<file path="src/rtl/fetch_stage_pkg.sv">
// Shared CPU definitions used by the fetch stage: FSM encodings, bubble word,
// PC increment and word-alignment helper.
package fetch_stage_pkg;

  typedef enum logic {
    ST_RUN    = 1'b0,
    ST_HALTED = 1'b1
  } fetch_state_e;

  localparam logic [31:0] NOP_IR_DEFAULT = 32'h0000_0000;
  localparam logic [31:0] PC_INCR        = 32'd4;
  localparam logic [31:0] PC_ALIGN_MASK  = 32'hFFFF_FFFC;

  function automatic logic [31:0] pc_align(input logic [31:0] a);
    return a & PC_ALIGN_MASK;
  endfunction

endpackage

</file>
<file path="src/rtl/fetch_stage_pc_reg.sv">
// Program counter with hold > load > sequential priority; every load is
// forced onto a word boundary and the increment wraps modulo 2^32.
module pc_reg
  import fetch_stage_pkg::*;
#(
  parameter logic [31:0] RESET_PC = 32'h0000_0000
) (
  input  logic        clk,
  input  logic        rst,
  input  logic        i_hold,
  input  logic        i_load,
  input  logic [31:0] i_load_pc,
  output logic [31:0] o_pc,
  output logic [31:0] o_pc_plus4
);

  logic [31:0] r_pc;
  logic [31:0] w_pc_next;
  logic [31:0] w_pc_plus4;

  assign w_pc_plus4 = r_pc + PC_INCR;

  always_comb begin
    w_pc_next = r_pc;
    if (i_hold) begin
      w_pc_next = r_pc;
    end else if (i_load) begin
      w_pc_next = i_load_pc;
    end else begin
      w_pc_next = w_pc_plus4;
    end
  end

  always_ff @(posedge clk) begin
    if (rst) begin
      r_pc <= RESET_PC;
    end else begin
      r_pc <= pc_align(w_pc_next);
    end
  end

  assign o_pc       = r_pc;
  assign o_pc_plus4 = w_pc_plus4;

endmodule

</file>
<file path="src/rtl/fetch_stage.sv">
// Instruction fetch stage: PC, IF/ID pipeline register, RUN/HALTED control
// and statistics counters.
module fetch_stage
  import fetch_stage_pkg::*;
#(
  parameter logic [31:0] RESET_PC = 32'h0000_0000,
  parameter logic [31:0] NOP_IR   = NOP_IR_DEFAULT
) (
  input  logic        clk,
  input  logic        rst,
  input  logic        stall,
  input  logic        redirect,
  input  logic [31:0] redirect_pc,
  input  logic        halt,
  output logic [31:0] imem_addr,
  input  logic [31:0] imem_data,
  output logic [31:0] pc_id,
  output logic [31:0] pc1_id,
  output logic [31:0] ir_id,
  output logic        valid_id,
  output logic [31:0] cycle_cnt,
  output logic [31:0] redir_cnt,
  output logic [31:0] stall_cnt,
  output logic        halted
);

  fetch_state_e r_state;
  fetch_state_e w_state_next;

  logic        w_run;
  logic        w_halt_take;
  logic        w_redirect_take;
  logic        w_seq_take;
  logic        w_pc_hold;
  logic        w_halted;
  logic [31:0] w_pc;
  logic [31:0] w_pc_plus4;

  logic [31:0] r_pc_id;
  logic [31:0] r_pc1_id;
  logic [31:0] r_ir_id;
  logic        r_valid_id;
  logic [31:0] r_cycle_cnt;
  logic [31:0] r_redir_cnt;
  logic [31:0] r_stall_cnt;

  // Halt outranks stall, which outranks redirect.
  assign w_run           = (r_state == ST_RUN);
  assign w_halt_take     = w_run && halt;
  assign w_redirect_take = w_run && !halt && !stall && redirect;
  assign w_seq_take      = w_run && !halt && !stall && !redirect;
  assign w_pc_hold       = !w_run || halt || stall;

  pc_reg #(
    .RESET_PC (RESET_PC)
  ) u_pc_reg (
    .clk        (clk),
    .rst        (rst),
    .i_hold     (w_pc_hold),
    .i_load     (redirect),
    .i_load_pc  (redirect_pc),
    .o_pc       (w_pc),
    .o_pc_plus4 (w_pc_plus4)
  );

  always_ff @(posedge clk) begin
    if (rst) begin
      r_state <= ST_RUN;
    end else begin
      r_state <= w_state_next;
    end
  end

  always_comb begin
    w_state_next = r_state;
    w_halted     = 1'b0;
    case (r_state)
      ST_RUN: begin
        if (halt) begin
          w_state_next = ST_HALTED;
        end
      end
      ST_HALTED: begin
        w_halted = 1'b1;
      end
      default: begin
        w_state_next = ST_RUN;
      end
    endcase
  end

  // IF/ID register: a halt edge or an accepted redirect squashes the fetch.
  always_ff @(posedge clk) begin
    if (rst) begin
      r_pc_id    <= 32'h0;
      r_pc1_id   <= 32'h0;
      r_ir_id    <= NOP_IR;
      r_valid_id <= 1'b0;
    end else if (w_halt_take || w_redirect_take) begin
      r_pc_id    <= 32'h0;
      r_pc1_id   <= 32'h0;
      r_ir_id    <= NOP_IR;
      r_valid_id <= 1'b0;
    end else if (w_seq_take) begin
      r_pc_id    <= w_pc;
      r_pc1_id   <= w_pc_plus4;
      r_ir_id    <= imem_data;
      r_valid_id <= 1'b1;
    end
  end

  always_ff @(posedge clk) begin
    if (rst) begin
      r_cycle_cnt <= 32'h0;
      r_redir_cnt <= 32'h0;
      r_stall_cnt <= 32'h0;
    end else if (w_run) begin
      r_cycle_cnt <= r_cycle_cnt + 32'd1;
      if (stall) begin
        r_stall_cnt <= r_stall_cnt + 32'd1;
      end
      if (w_redirect_take) begin
        r_redir_cnt <= r_redir_cnt + 32'd1;
      end
    end
  end

  assign imem_addr = w_pc;
  assign pc_id     = r_pc_id;
  assign pc1_id    = r_pc1_id;
  assign ir_id     = r_ir_id;
  assign valid_id  = r_valid_id;
  assign cycle_cnt = r_cycle_cnt;
  assign redir_cnt = r_redir_cnt;
  assign stall_cnt = r_stall_cnt;
  assign halted    = w_halted;

endmodule

</file>
<file path="config.mk">
export PLATFORM = asap7
export DESIGN_NAME = fetch_stage
export DESIGN_NICKNAME = d
export VERILOG_FILES = /design/src/rtl/fetch_stage_pkg.sv /design/src/rtl/fetch_stage_pc_reg.sv /design/src/rtl/fetch_stage.sv
export SDC_FILE = /design/constraint.sdc
export NUM_CORES = 1
export LEC_CHECK = 0
export BUFFER_PORTS_ARGS = -buffer_cell BUFx2_ASAP7_75t_R
export CORE_MARGIN = 1
export CORE_UTILIZATION = 41
export CORNER = BC
export DETAILED_ROUTE_END_ITERATION = 10
export MAX_ROUTING_LAYER = M5
export PLACE_DENSITY = 0.75
export SLEW_MARGIN = 20
export SYNTH_ARGS = -nofsm -noshare
export SYNTH_HDL_FRONTEND = slang
export SYNTH_HIERARCHICAL = 1
export SYNTH_MINIMUM_KEEP_SIZE = 0
export SYNTH_SLANG_ARGS = --single-unit
</file>
<file path="constraint.sdc">
# times in ps, capacitances in fF
create_clock -name clk -period 215 [get_ports clk]
set_input_delay 43 -clock clk [delete_from_list [all_inputs] [get_ports clk]]
set_output_delay 43 -clock clk [all_outputs]
set_load 1 [all_outputs]
</file>
After elaboration in Yosys (flattened, before gate mapping)

Index checks and enable logic that the tools add are counted.

Bits of input ports: 69
Output and inout port bits: 226
Word-level logic and storage cells: 33
Register bits: 226

Bitwise gates (word level): 1
Reduce and logical (&&, ||, !) cells: 14
$add $sub $neg: 4
Muxes and demuxes: 4

Operator list:

| kind                                                             | number |
|---|---|
| 32-bit by 1-bit adder with 32-bit output (second input constant) | 3 |
| 32-bit by 3-bit adder with 32-bit output (second input constant) | 1 |
| 32-bit 2-to-1 mux                                                | 1 |
| 1-bit logical AND                                                | 5 |
| 2-bit AND reduction                                              | 2 |
| 1-bit logical NOT                                                | 3 |
| 1-bit logical OR                                                 | 3 |
| 1-bit 2-to-1 mux                                                 | 3 |
| 2-bit OR reduction                                               | 1 |
| 1-bit NOT                                                        | 1 |

Logic depth before layout (Yosys ltp)

Gate-level depths: netlist of run 1.

Depth in word-level cells: 6
Depth in mapped cells: 8

Modules after synthesis

The synthesis of run 1 kept the hierarchy.

Modules (own cells, without submodules):

| module      | area an instance (um2) | cells an instance | instances | seq. area each (um2) |
|---|---|---|---|---|
| fetch_stage | 127.633                | 1001              | 1         | 56.570 |
| pc_reg      | 36.537                 | 314               | 1         | 8.748 |

Least setup slack after synthesis of run 1

OpenSTA, ideal clock, no wires.

Path type: register to register
Start point: register u_pc_reg.r_pc[2], in the netlist u_pc_reg/o_pc[2]
End point: register u_pc_reg.r_pc[24], in the netlist u_pc_reg/o_pc[24]
Clock period less this slack: 233.8 ps
Cell stages (with the launch flop): 9
Arrival: 218.6 ps
Slack: -18.8 ps
Path buffers: 3
Required time: 199.8 ps
Setup time: 15.2 ps
Path through: DFFHQNx1 > BUFx6f > OR5x1 > BUFx6f > OR4x2 > BUFx6f > OR4x1 > AOI211x1 > OA211x2

Longest elaborated chain between the ends: 2

Ends and longest elaborated chain:

| element                                  | line                     | text |
|---|---|---|
| start, declared                          | fetch_stage_pc_reg.sv:17 | `logic [31:0] r_pc;` |
| start signal, assigned                   | fetch_stage_pc_reg.sv:38 | `r_pc <= pc_align(w_pc_next);` |
| 32-bit by 3-bit adder with 32-bit output | fetch_stage_pc_reg.sv:21 | `assign w_pc_plus4 = r_pc + PC_INCR;` |
| 32-bit 2-to-1 mux                        | fetch_stage_pc_reg.sv:27 | `end else if (i_load) begin` |

No other way between the ends.
A chain may end at the register's enable or synchronous reset.

Final worst setup path of run 1

Start point: register u_pc_reg.r_pc[6], in the netlist u_pc_reg/o_pc[6]
End point: register u_pc_reg.r_pc[28], in the netlist u_pc_reg/o_pc[28]

The elaborated chain is that of the path after synthesis.

==> results of run 1 <==
==> layout make-up <==
class,count,area share [%]
Clock buffer,46,3.18
Tap cell,146,2.02
Multi-Input combinational cell,766,38.8
Tie cell,4,0.0830
Inverter,234,4.94
Timing Repair Buffer,532,20.0
Sequential cell,224,31.0
==> stage by stage <==
step,worst slack [ps],cells
finish,0.436,1952
global route,-4.67,1952
floorplan,-17.1,1318
global placement,-5.18,1783
detailed placement,-6.81,1783
CTS,-1.09,1936
==> sequential cells by signal, indices dropped and copies added (netlist names) <==
name,flops
ir_id,32
pc1_id,32
valid_id,1
stall_cnt,32
redir_cnt,32
cycle_cnt,32
u_pc_reg/o_pc,30
r_state,1
pc_id,32
==> tightest hold or removal path, stage by stage <==
cell	delay [ps]
BUFx2	10
BUFx2	12
AO32x1	12
AO32x1	13
==> layer usage <==
metal | global-route usage [%] | up-vias | wire length [µm]
M1 | - | 5306 | -
M2 | 23.3 | 6969 | 1580
M7 | - | - | 0
M4 | 3.12 | 148 | 502
M6 | - | 0 | 0
M5 | 2.25 | 0 | 138
M3 | 19.0 | 825 | 1860
==> cells in the mapped netlist, drive strengths merged <==
cell type	instances	share of area, %
AND2	66	3.6
NOR3	5	0.49
AOI211	4	0.43
AO32	5	0.36
AO221	6	0.53
AO21	28	1.5
AO22	1	0.080
TIELO	1	0.027
AOI221	3	0.37
BUF	91	4.4
OR2	21	1.1
NAND2	131	7.0
AOI21	17	1.2
DFFHQN	224	40
OR3	78	4.2
OAI21	30	2.1
OA211	113	8.0
OR4	77	4.8
INV	234	6.2
AND3	41	2.2
NOR2	17	0.91
AOI22	2	0.18
XOR2	1	0.098
OA21	14	0.87
NAND3	1	0.098
XNOR2	72	7.1
OR5	29	2.1
OA31	1	0.13
AND4	2	0.12
==> kinds of logic after synthesis <==
kind of cell / share of synthesized area (%)
simple gates: 26.5
buf+inv: 10.6
compound gates: 15.8
flops: 39.8
xor+xnor: 7.25
other cells: 0.0266
==> how the worst min path moves through the flow <==
stage / cells after the start / slack, ps / start / endpoint
after floorplan: 1 / 35 / valid_id / valid_id
after global placement: 1 / 36 / valid_id / valid_id
after detailed placement: 1 / 37 / valid_id / valid_id
after CTS: 4 / 2 / redirect_pc[21] / u_pc_reg/o_pc[21]
after global routing: 4 / 0.6 / redirect_pc[16] / u_pc_reg/o_pc[16]
final: 4 / 6 / redirect_pc[21] / u_pc_reg/o_pc[21]
==> report_power, final <==
part / total, W / internal (W) / leakage (nW) / switching, W
Clock: 0.00134 / 0.000772 / 5.61 / 0.000566
Sequential: 0.00165 / 0.00162 / 37.0 / 0.0000260
Combinational: 0.000378 / 0.000196 / 106 / 0.000182
==> timing repair <==
item | 4_1_cts | 5_1_grt
hold buffers | 96 | 0
setup endpoints to repair | 25 | 79
pin swaps | 9 | 9
endpoints found under the hold margin | 59 | 0
cloned | 2 | 1
gates resized for setup | 10 | 14
setup buffers | 9 | 15
==> out/qor.yml, run 1 <==
syn_area_per_cell_um2: 0.125
cellPowerDensity_mw_per_mm2: 15900
p_leak_nw: 148
status: "finished clean"
r2r_end: "u_pc_reg/o_pc[28]"
chipHeight_um: 22.0
gp_congestion: 0.621
mostFrequentLayoutCell: "BUFx2"
yosysWarnings: 33
dieArea_um2: 484
rows: 73
ys_ff_latch: 224
ff2ff_path_depth: 6
clock.fmax_mhz: 4660
maxCapViolations: 0
slew_headroom_pct: 74.4
netlist_area_um2: 164
cts_max_path_buffers: 3
drtPass1Iterations: 4
synth_seq_area_share_pct: 39.8
start_util_pct: 41.7
coreArea_um2: 394
slowest_stage: "OR5x1"
hold_viol: 0
cp_max_fo: 5
clk_latency_ps: 76
drc: 0
critical_path.top_delay_family: "simple AND/OR/NAND/NOR gates"
drt_iter0_markers: 278
diodes: 0
worstPathCellList: "OR5x1 -> BUFx6f -> OR3x2 -> OR3x2 -> OA211x2 -> OA211x2"
cts_root_buf: "BUFx4"
io_pins: 295
synth_cells: 1315
htree_levels: 1
worstPathRequired_ps: 285
overflow: 0
crit_type: "register to register"
wire_per_inst_um: 2.09
drv_slew: 0
fin_skew_ps: 6.84
register_area_um2: 65.4
ys_types: 36
period_minus_slack_ps: 215
cts.sinks: 224
placement.io_buffers: 290
grt_first_pass_wirelength_mm: 6.27
vias_per_cell: 6.79
layout_common_cells: "BUFx2, INVx1, DFFHQNx1, NAND2x1, BUFx3"
area_delta_synth_final_pct: 28.5
multi_input_area_um2: 81.8
fill_cells: 1906
crit_start: "u_pc_reg/o_pc[6]"
nNetsFinal: 1859
crit_arrival_ps: 284
cts_tree: "built"
power_w: 0.00336
path_buf_inv: 1
r2r-start: "u_pc_reg/o_pc[6]"
cts_buffers: 28
regToRegSetupSlack_ps: 0.4
endpoint_kind: "register"
postRouteWirelength_mm: 4.09
worstMarginPinSlew_ps: 81.9
grt_usage_pct: 12.7
vias: 13248
final_core_util_pct: 53.6
dp_hpwl_mm: 2.95
rsz0062_at_grt: "yes"
tns_ps: 0
drive_above_1_share_pct: 48.8
whs_ps: 5.70
cp_num_cells: 6
fin_area_um2: 211
crit_end: "u_pc_reg/o_pc[28]"
finalCritPeriodShare_pct: 99.8
critPathLaunchType: "register"
postRouteAntennaNets: 0
grt_max_degree: 76
max_stage_delay_ps: 42
setup_viol: 0
dpl_cell_area_um2: 194
ir_drop_mv: 5.31
die_w_um: 22.0
hp-class: "primary input to register"
grt_pass1_vias: 12427
path_clk_slew_ps: 12
Power figures use the tool's default switching activity.
==> run 2, diff against run 1 <==
Settings changed: REMOVE_ABC_BUFFERS set to 1.
==> run 2 against run 1 <==
Compared with the run above: the flow now finishes with violations (negative setup slack); non-clock buffer count increased by 2; die area is the same; critical path depth decreased by 1; wire length is 0.32% lower; combinational power rose by 3%; clock-buffer cell count increased by 4; fmax decreased by 0.68%; sequential cell count is the same; clock power up 6%; via count rose by 2.2%; core utilization up 0.38 points.
==> out/qor.yml, run 2 (synthesis results as in run 1) <==
overflow: 0
finalCritPeriodShare_pct: 100
drv_slew: 0
die_w_um: 22.0
gp_congestion: 0.629
critical_path.top_delay_family: "simple AND/OR/NAND/NOR gates"
worstMarginPinSlew_ps: 105
slowest_stage: "OR4x2"
wl_m2_mm: 1.54
clk_latency_ps: 75
layout_common_cells: "BUFx2, DFFHQNx1, INVx1, NAND2x1, BUFx3"
nNetsFinal: 1861
grt_usage_pct: 12.7
tns_ps: -1.59
p_comb_share_pct: 11.3
dieArea_um2: 484
maxCapViolations: 0
min_from: "redirect_pc[8]"
slew_headroom_pct: 67.1
cts_buffers: 28
cts.sinks: 224
r2r-start: "u_pc_reg/o_pc[5]"
crit_type: "register to register"
violations: "negative setup slack"
vias: 13534
clock.fmax_mhz: 4630
setup_viol: 2
whs_ps: 5.85
fin_skew_ps: 5.48
power.switching_w: 0.000795
rows: 73
grt_first_pass_wirelength_mm: 6.32
drt_iter0_markers: 319
placement.io_buffers: 290
ir_drop_mv: 6.56
p_int_w: 0.00266
diodes: 0
power_w: 0.00346
post-route-worst-setup-slack_ps: -1.03
cts_tree: "built"
cellPowerDensity_mw_per_mm2: 16300
postRouteWirelength_mm: 4.07
grt_max_degree: 74
worstPathRequired_ps: 280
critPathLaunchType: "register"
routed-wl-m3_mm: 1.92
htree_levels: 1
ff2ff_path_depth: 5
dpl_cell_area_um2: 196
post-place-ws_ps: -4.91
drc: 0
path_clk_slew_ps: 12
r2r_end: "pc1_id[21]"
start_util_pct: 41.7
fin_area_um2: 212
seqPwrFrac_pct: 47.6
cpMostUsedCell: "OR4x2"
swShare_pct: 23.0
rsz0062_at_grt: "yes"
p_leak_nw: 150
status: "complete, but fails checks"
hold_viol: 0
cts_max_path_buffers: 3
drtPass1Iterations: 4
hp-class: "primary input to register"
postRouteAntennaNets: 0
wl_m4_um: 451
grt_pass1_vias: 12910
holdPathStages: 5
io_pins: 295
cp_max_fo: 12
period_minus_slack_ps: 216
min_to: "u_pc_reg/o_pc[8]"
crit_arrival_ps: 281
dp_hpwl_mm: 2.94
vias_per_cell: 6.91
wire_per_inst_um: 2.08
endpoint_kind: "register"
worstPathCellList: "OR5x1 -> OR4x2 -> OR4x2 -> XNOR2x2 -> OA211x2"
path_buf_inv: 0
area_delta_synth_final_pct: 29.4
mostFrequentLayoutCell: "BUFx2"
coreArea_um2: 394
chipHeight_um: 22.0
regToRegSetupSlack_ps: -1
cts_root_buf: "BUFx4"
clkPwrFrac_pct: 41.1
drive_above_1_share_pct: 48.6
max_stage_delay_ps: 45
==> run 2: cell count changes in the layout (fill, tap and decap cells not counted), sizes merged <==
cell | before | now
BUF | 578 | 584
OR4 | 78 | 77
INV | 234 | 235
==> run 2: worst reg2reg max path, stage by stage, from the launching register on <==
cell and delay, ps:
DFFHQNx1 38, OR5x1 40, OR4x2 46, OR4x2 41, XNOR2x2 22, OA211x2 20
==> run 2: layer usage <==
layer	GRT usage [%]	up-vias	share of wire, %
M1	-	5312	-
M3	19.5	862	47
M2	22.6	7163	38
M6	-	0	0
M7	-	-	0
M5	2.37	0	4.0
M4	3.04	197	11
==> run 2: final cells by class <==
| type | instances | area, µm² |
|---|---|---|
| clock buffers | 50 | 7.35 |
| well taps | 146 | 4.26 |
| flip-flops and latches | 224 | 65.3 |
| inverters | 234 | 10.5 |
| multi-input cells | 765 | 81.5 |
| fillers | 1909 | 181 |
| repair buffers | 534 | 43.3 |
| repair inverters | 1 | 0.0437 |
| tie cells | 4 | 0.175 |
==> run 2: worst max-delay path by stage <==
stage / start / endpoint / slack [ps] / cells after the start
floorplan: r_state / ir_id[0] / -295 / 4
global placement: redir_cnt[4] / redir_cnt[14] / -4 / 6
detailed placement: redir_cnt[4] / redir_cnt[14] / -5 / 6
CTS: u_pc_reg/o_pc[5] / pc1_id[21] / 0.04 / 5
global route: u_pc_reg/o_pc[6] / pc1_id[21] / -5 / 5
finish: u_pc_reg/o_pc[5] / pc1_id[21] / -1 / 5
==> run 2: repair_timing <==
item,4_1_cts,5_1_grt
hold buffers,93,2
pin swaps,1,6
setup buffers,3,19
gates cloned,0,1
hold endpoints to repair,56,2
gates resized for setup,5,15
setup endpoints to repair,8,61
==> run 2: stage by stage <==
stage	instances	util (%)
2_1_floorplan	1227	-
3_3_place_gp	1790	49.7
3_5_place_dp	1790	49.7
4_1_cts	1936	53.4
5_1_grt	1958	53.9
6_report	1958	53.9
==> run 2: power groups by stage <==
| stage | registers, W | clock network, W | logic, W |
|---|---|---|---|
| floorplan | 0.00171 | 0 | 0.000201 |
| CTS | 0.00165 | 0.00144 | 0.000377 |
| detailed placement | 0.00170 | 0 | 0.000335 |
| finish | 0.00165 | 0.00142 | 0.000390 |
| global placement | 0.00170 | 0 | 0.000333 |
| global route | 0.00165 | 0.00149 | 0.000408 |
==> run 3, diff against run 2 <==
Settings changed: CORE_ASPECT_RATIO set to 0.5.
==> run 3 against run 2 <==
Compared with the run above: the flow still finishes with violations (negative setup slack); power fell by 9.8%; via count fell by 5.3%; non-clock buffer count down 68; global-route usage down 0.74 points; combinational power is 11% lower.
==> out/qor.yml, run 3 (synthesis results as in run 1) <==
coreArea_um2: 397
ir_drop_mv: 6.75
critPathLaunchType: "register"
p_leak_nw: 143
r2r-start: "u_pc_reg/o_pc[2]"
min_from: "redirect_pc[10]"
cts_tree: "built"
fill_cells: 2052
worstPathRequired_ps: 268
mostFrequentLayoutCell: "BUFx2"
cp_max_fo: 6
die_w_um: 30.3
status: "complete, but fails checks"
diodes: 0
hold_viol: 0
htree_levels: 1
maxCapViolations: 0
drv_slew: 0
hp-class: "primary input to register"
path_clk_slew_ps: 20
layout_common_cells: "BUFx2, INVx1, DFFHQNx1, NAND2x1, BUFx3"
area_delta_synth_final_pct: 23.9
postRouteAntennaNets: 0
grt_first_pass_wirelength_mm: 5.99
grt_pass1_vias: 12332
nNetsFinal: 1777
dp_hpwl_mm: 2.91
crit_arrival_ps: 275
wire_per_inst_um: 2.07
rows: 52
placement.io_buffers: 290
holdPathStages: 3
drc: 0
worstMarginPinSlew_ps: 65.7
io_pins: 295
clock.fmax_mhz: 4520
postRouteWirelength_mm: 3.83
r2r_end: "pc1_id[21]"
drtPass1Iterations: 4
crit_type: "register to register"
chipHeight_um: 16.1
setup_viol: 9
cts_root_buf: "BUFx8"
finalCritPeriodShare_pct: 103
cts.sinks: 224
vias: 12822
clk_latency_ps: 66
final_core_util_pct: 51.3
regToRegSetupSlack_ps: -6
fin_skew_ps: 8.89
period_minus_slack_ps: 221
grt_util_m3_pct: 20.4
gr-max-usage-layer: "M3"
vias_per_cell: 6.95
gr-usage-m2_pct: 18.6
power_w: 0.00312
min_to: "u_pc_reg/o_pc[10]"
cts_buffers: 13
cellPowerDensity_mw_per_mm2: 15400
start_util_pct: 41.4
gp_congestion: 0.633
post-route-worst-setup-slack_ps: -6.41
overflow: 0
drt_iter0_markers: 344
violations: "negative setup slack"
slew_headroom_pct: 79.5
grt_usage_pct: 12.0
cts_max_path_buffers: 3
dieArea_um2: 489
drive_above_1_share_pct: 45.1
endpoint_kind: "register"
ff2ff_path_depth: 6
rsz0062_at_grt: "yes"
use_m4_pct: 2.00
grt_max_degree: 38
-- run 3: final cells by class --
type,count,area [µm²],area share [%]
Timing Repair Buffer,466,37.3,18.3
Clock buffer,18,4.23,2.08
Clock inverter,4,0.685,0.337
Inverter,234,10.3,5.05
Tap cell,131,3.82,1.88
Tie cell,4,0.175,0.0860
Sequential cell,224,65.3,32.1
Multi-Input combinational cell,765,81.5,40.1
-- run 3: worst max path at each step --
| stage | start | endpoint | slack [ps] | cells after the start |
|---|---|---|---|---|
| 2_1_floorplan | r_state | ir_id[0] | -295 | 4 |
| 3_3_place_gp | u_pc_reg/o_pc[10] | pc1_id[25] | -7 | 6 |
| 3_5_place_dp | u_pc_reg/o_pc[10] | pc1_id[25] | -8 | 6 |
| 4_1_cts | u_pc_reg/o_pc[2] | pc1_id[21] | -0.6 | 6 |
| 5_1_grt | redir_cnt[4] | redir_cnt[19] | -8 | 7 |
| 6_report | u_pc_reg/o_pc[2] | pc1_id[21] | -6 | 6 |
-- run 3: report_power, final --
part	internal, W	switching [W]	total (W)
combinational	0.000175	0.000171	0.000346
clock	0.000551	0.000583	0.00113
sequential	0.00161	0.0000256	0.00164
total	0.00234	0.000780	0.00312
-- run 3: layer usage --
metal	wire (µm)	vias to the layer above
M6	0	0
M2	1350	6796
M5	257	0
M1	-	5128
M4	221	281
M3	2000	617
M7	0	-
-- run 3: metrics by stage --
stage / instance area, µm² / hold slack (ps) / worst slack [ps] / std cells / setup TNS [ps]
floorplan: 157 / 35.4 / -295 / 1227 / -33382
global placement: 194 / 36.0 / -7.40 / 1775 / -47.8
detailed placement: 194 / 36.8 / -8.09 / 1775 / -73.0
CTS: 202 / 1.20 / -0.585 / 1838 / -0.585
global route: 203 / 1.00 / -7.83 / 1846 / -100
finish: 203 / 3.90 / -6.41 / 1846 / -20.2
-- run 3: critical path: stages, from the launching register on --
cell,delay [ps]
DFFHQNx1,39
OR5x1,38
OR4x2,40
BUFx6f,19
OR4x2,30
XNOR2x2,21
OA211x2,19
-- run 3: repair_timing --
item / 4_1_cts / 5_1_grt
resized for setup: 0 / 7
hold buffers: 36 / 1
endpoints found under the setup margin: 6 / 55
hold endpoints to repair: 36 / 1
pin swaps: 3 / 16
setup buffers: 5 / 5
cloned: 0 / 2
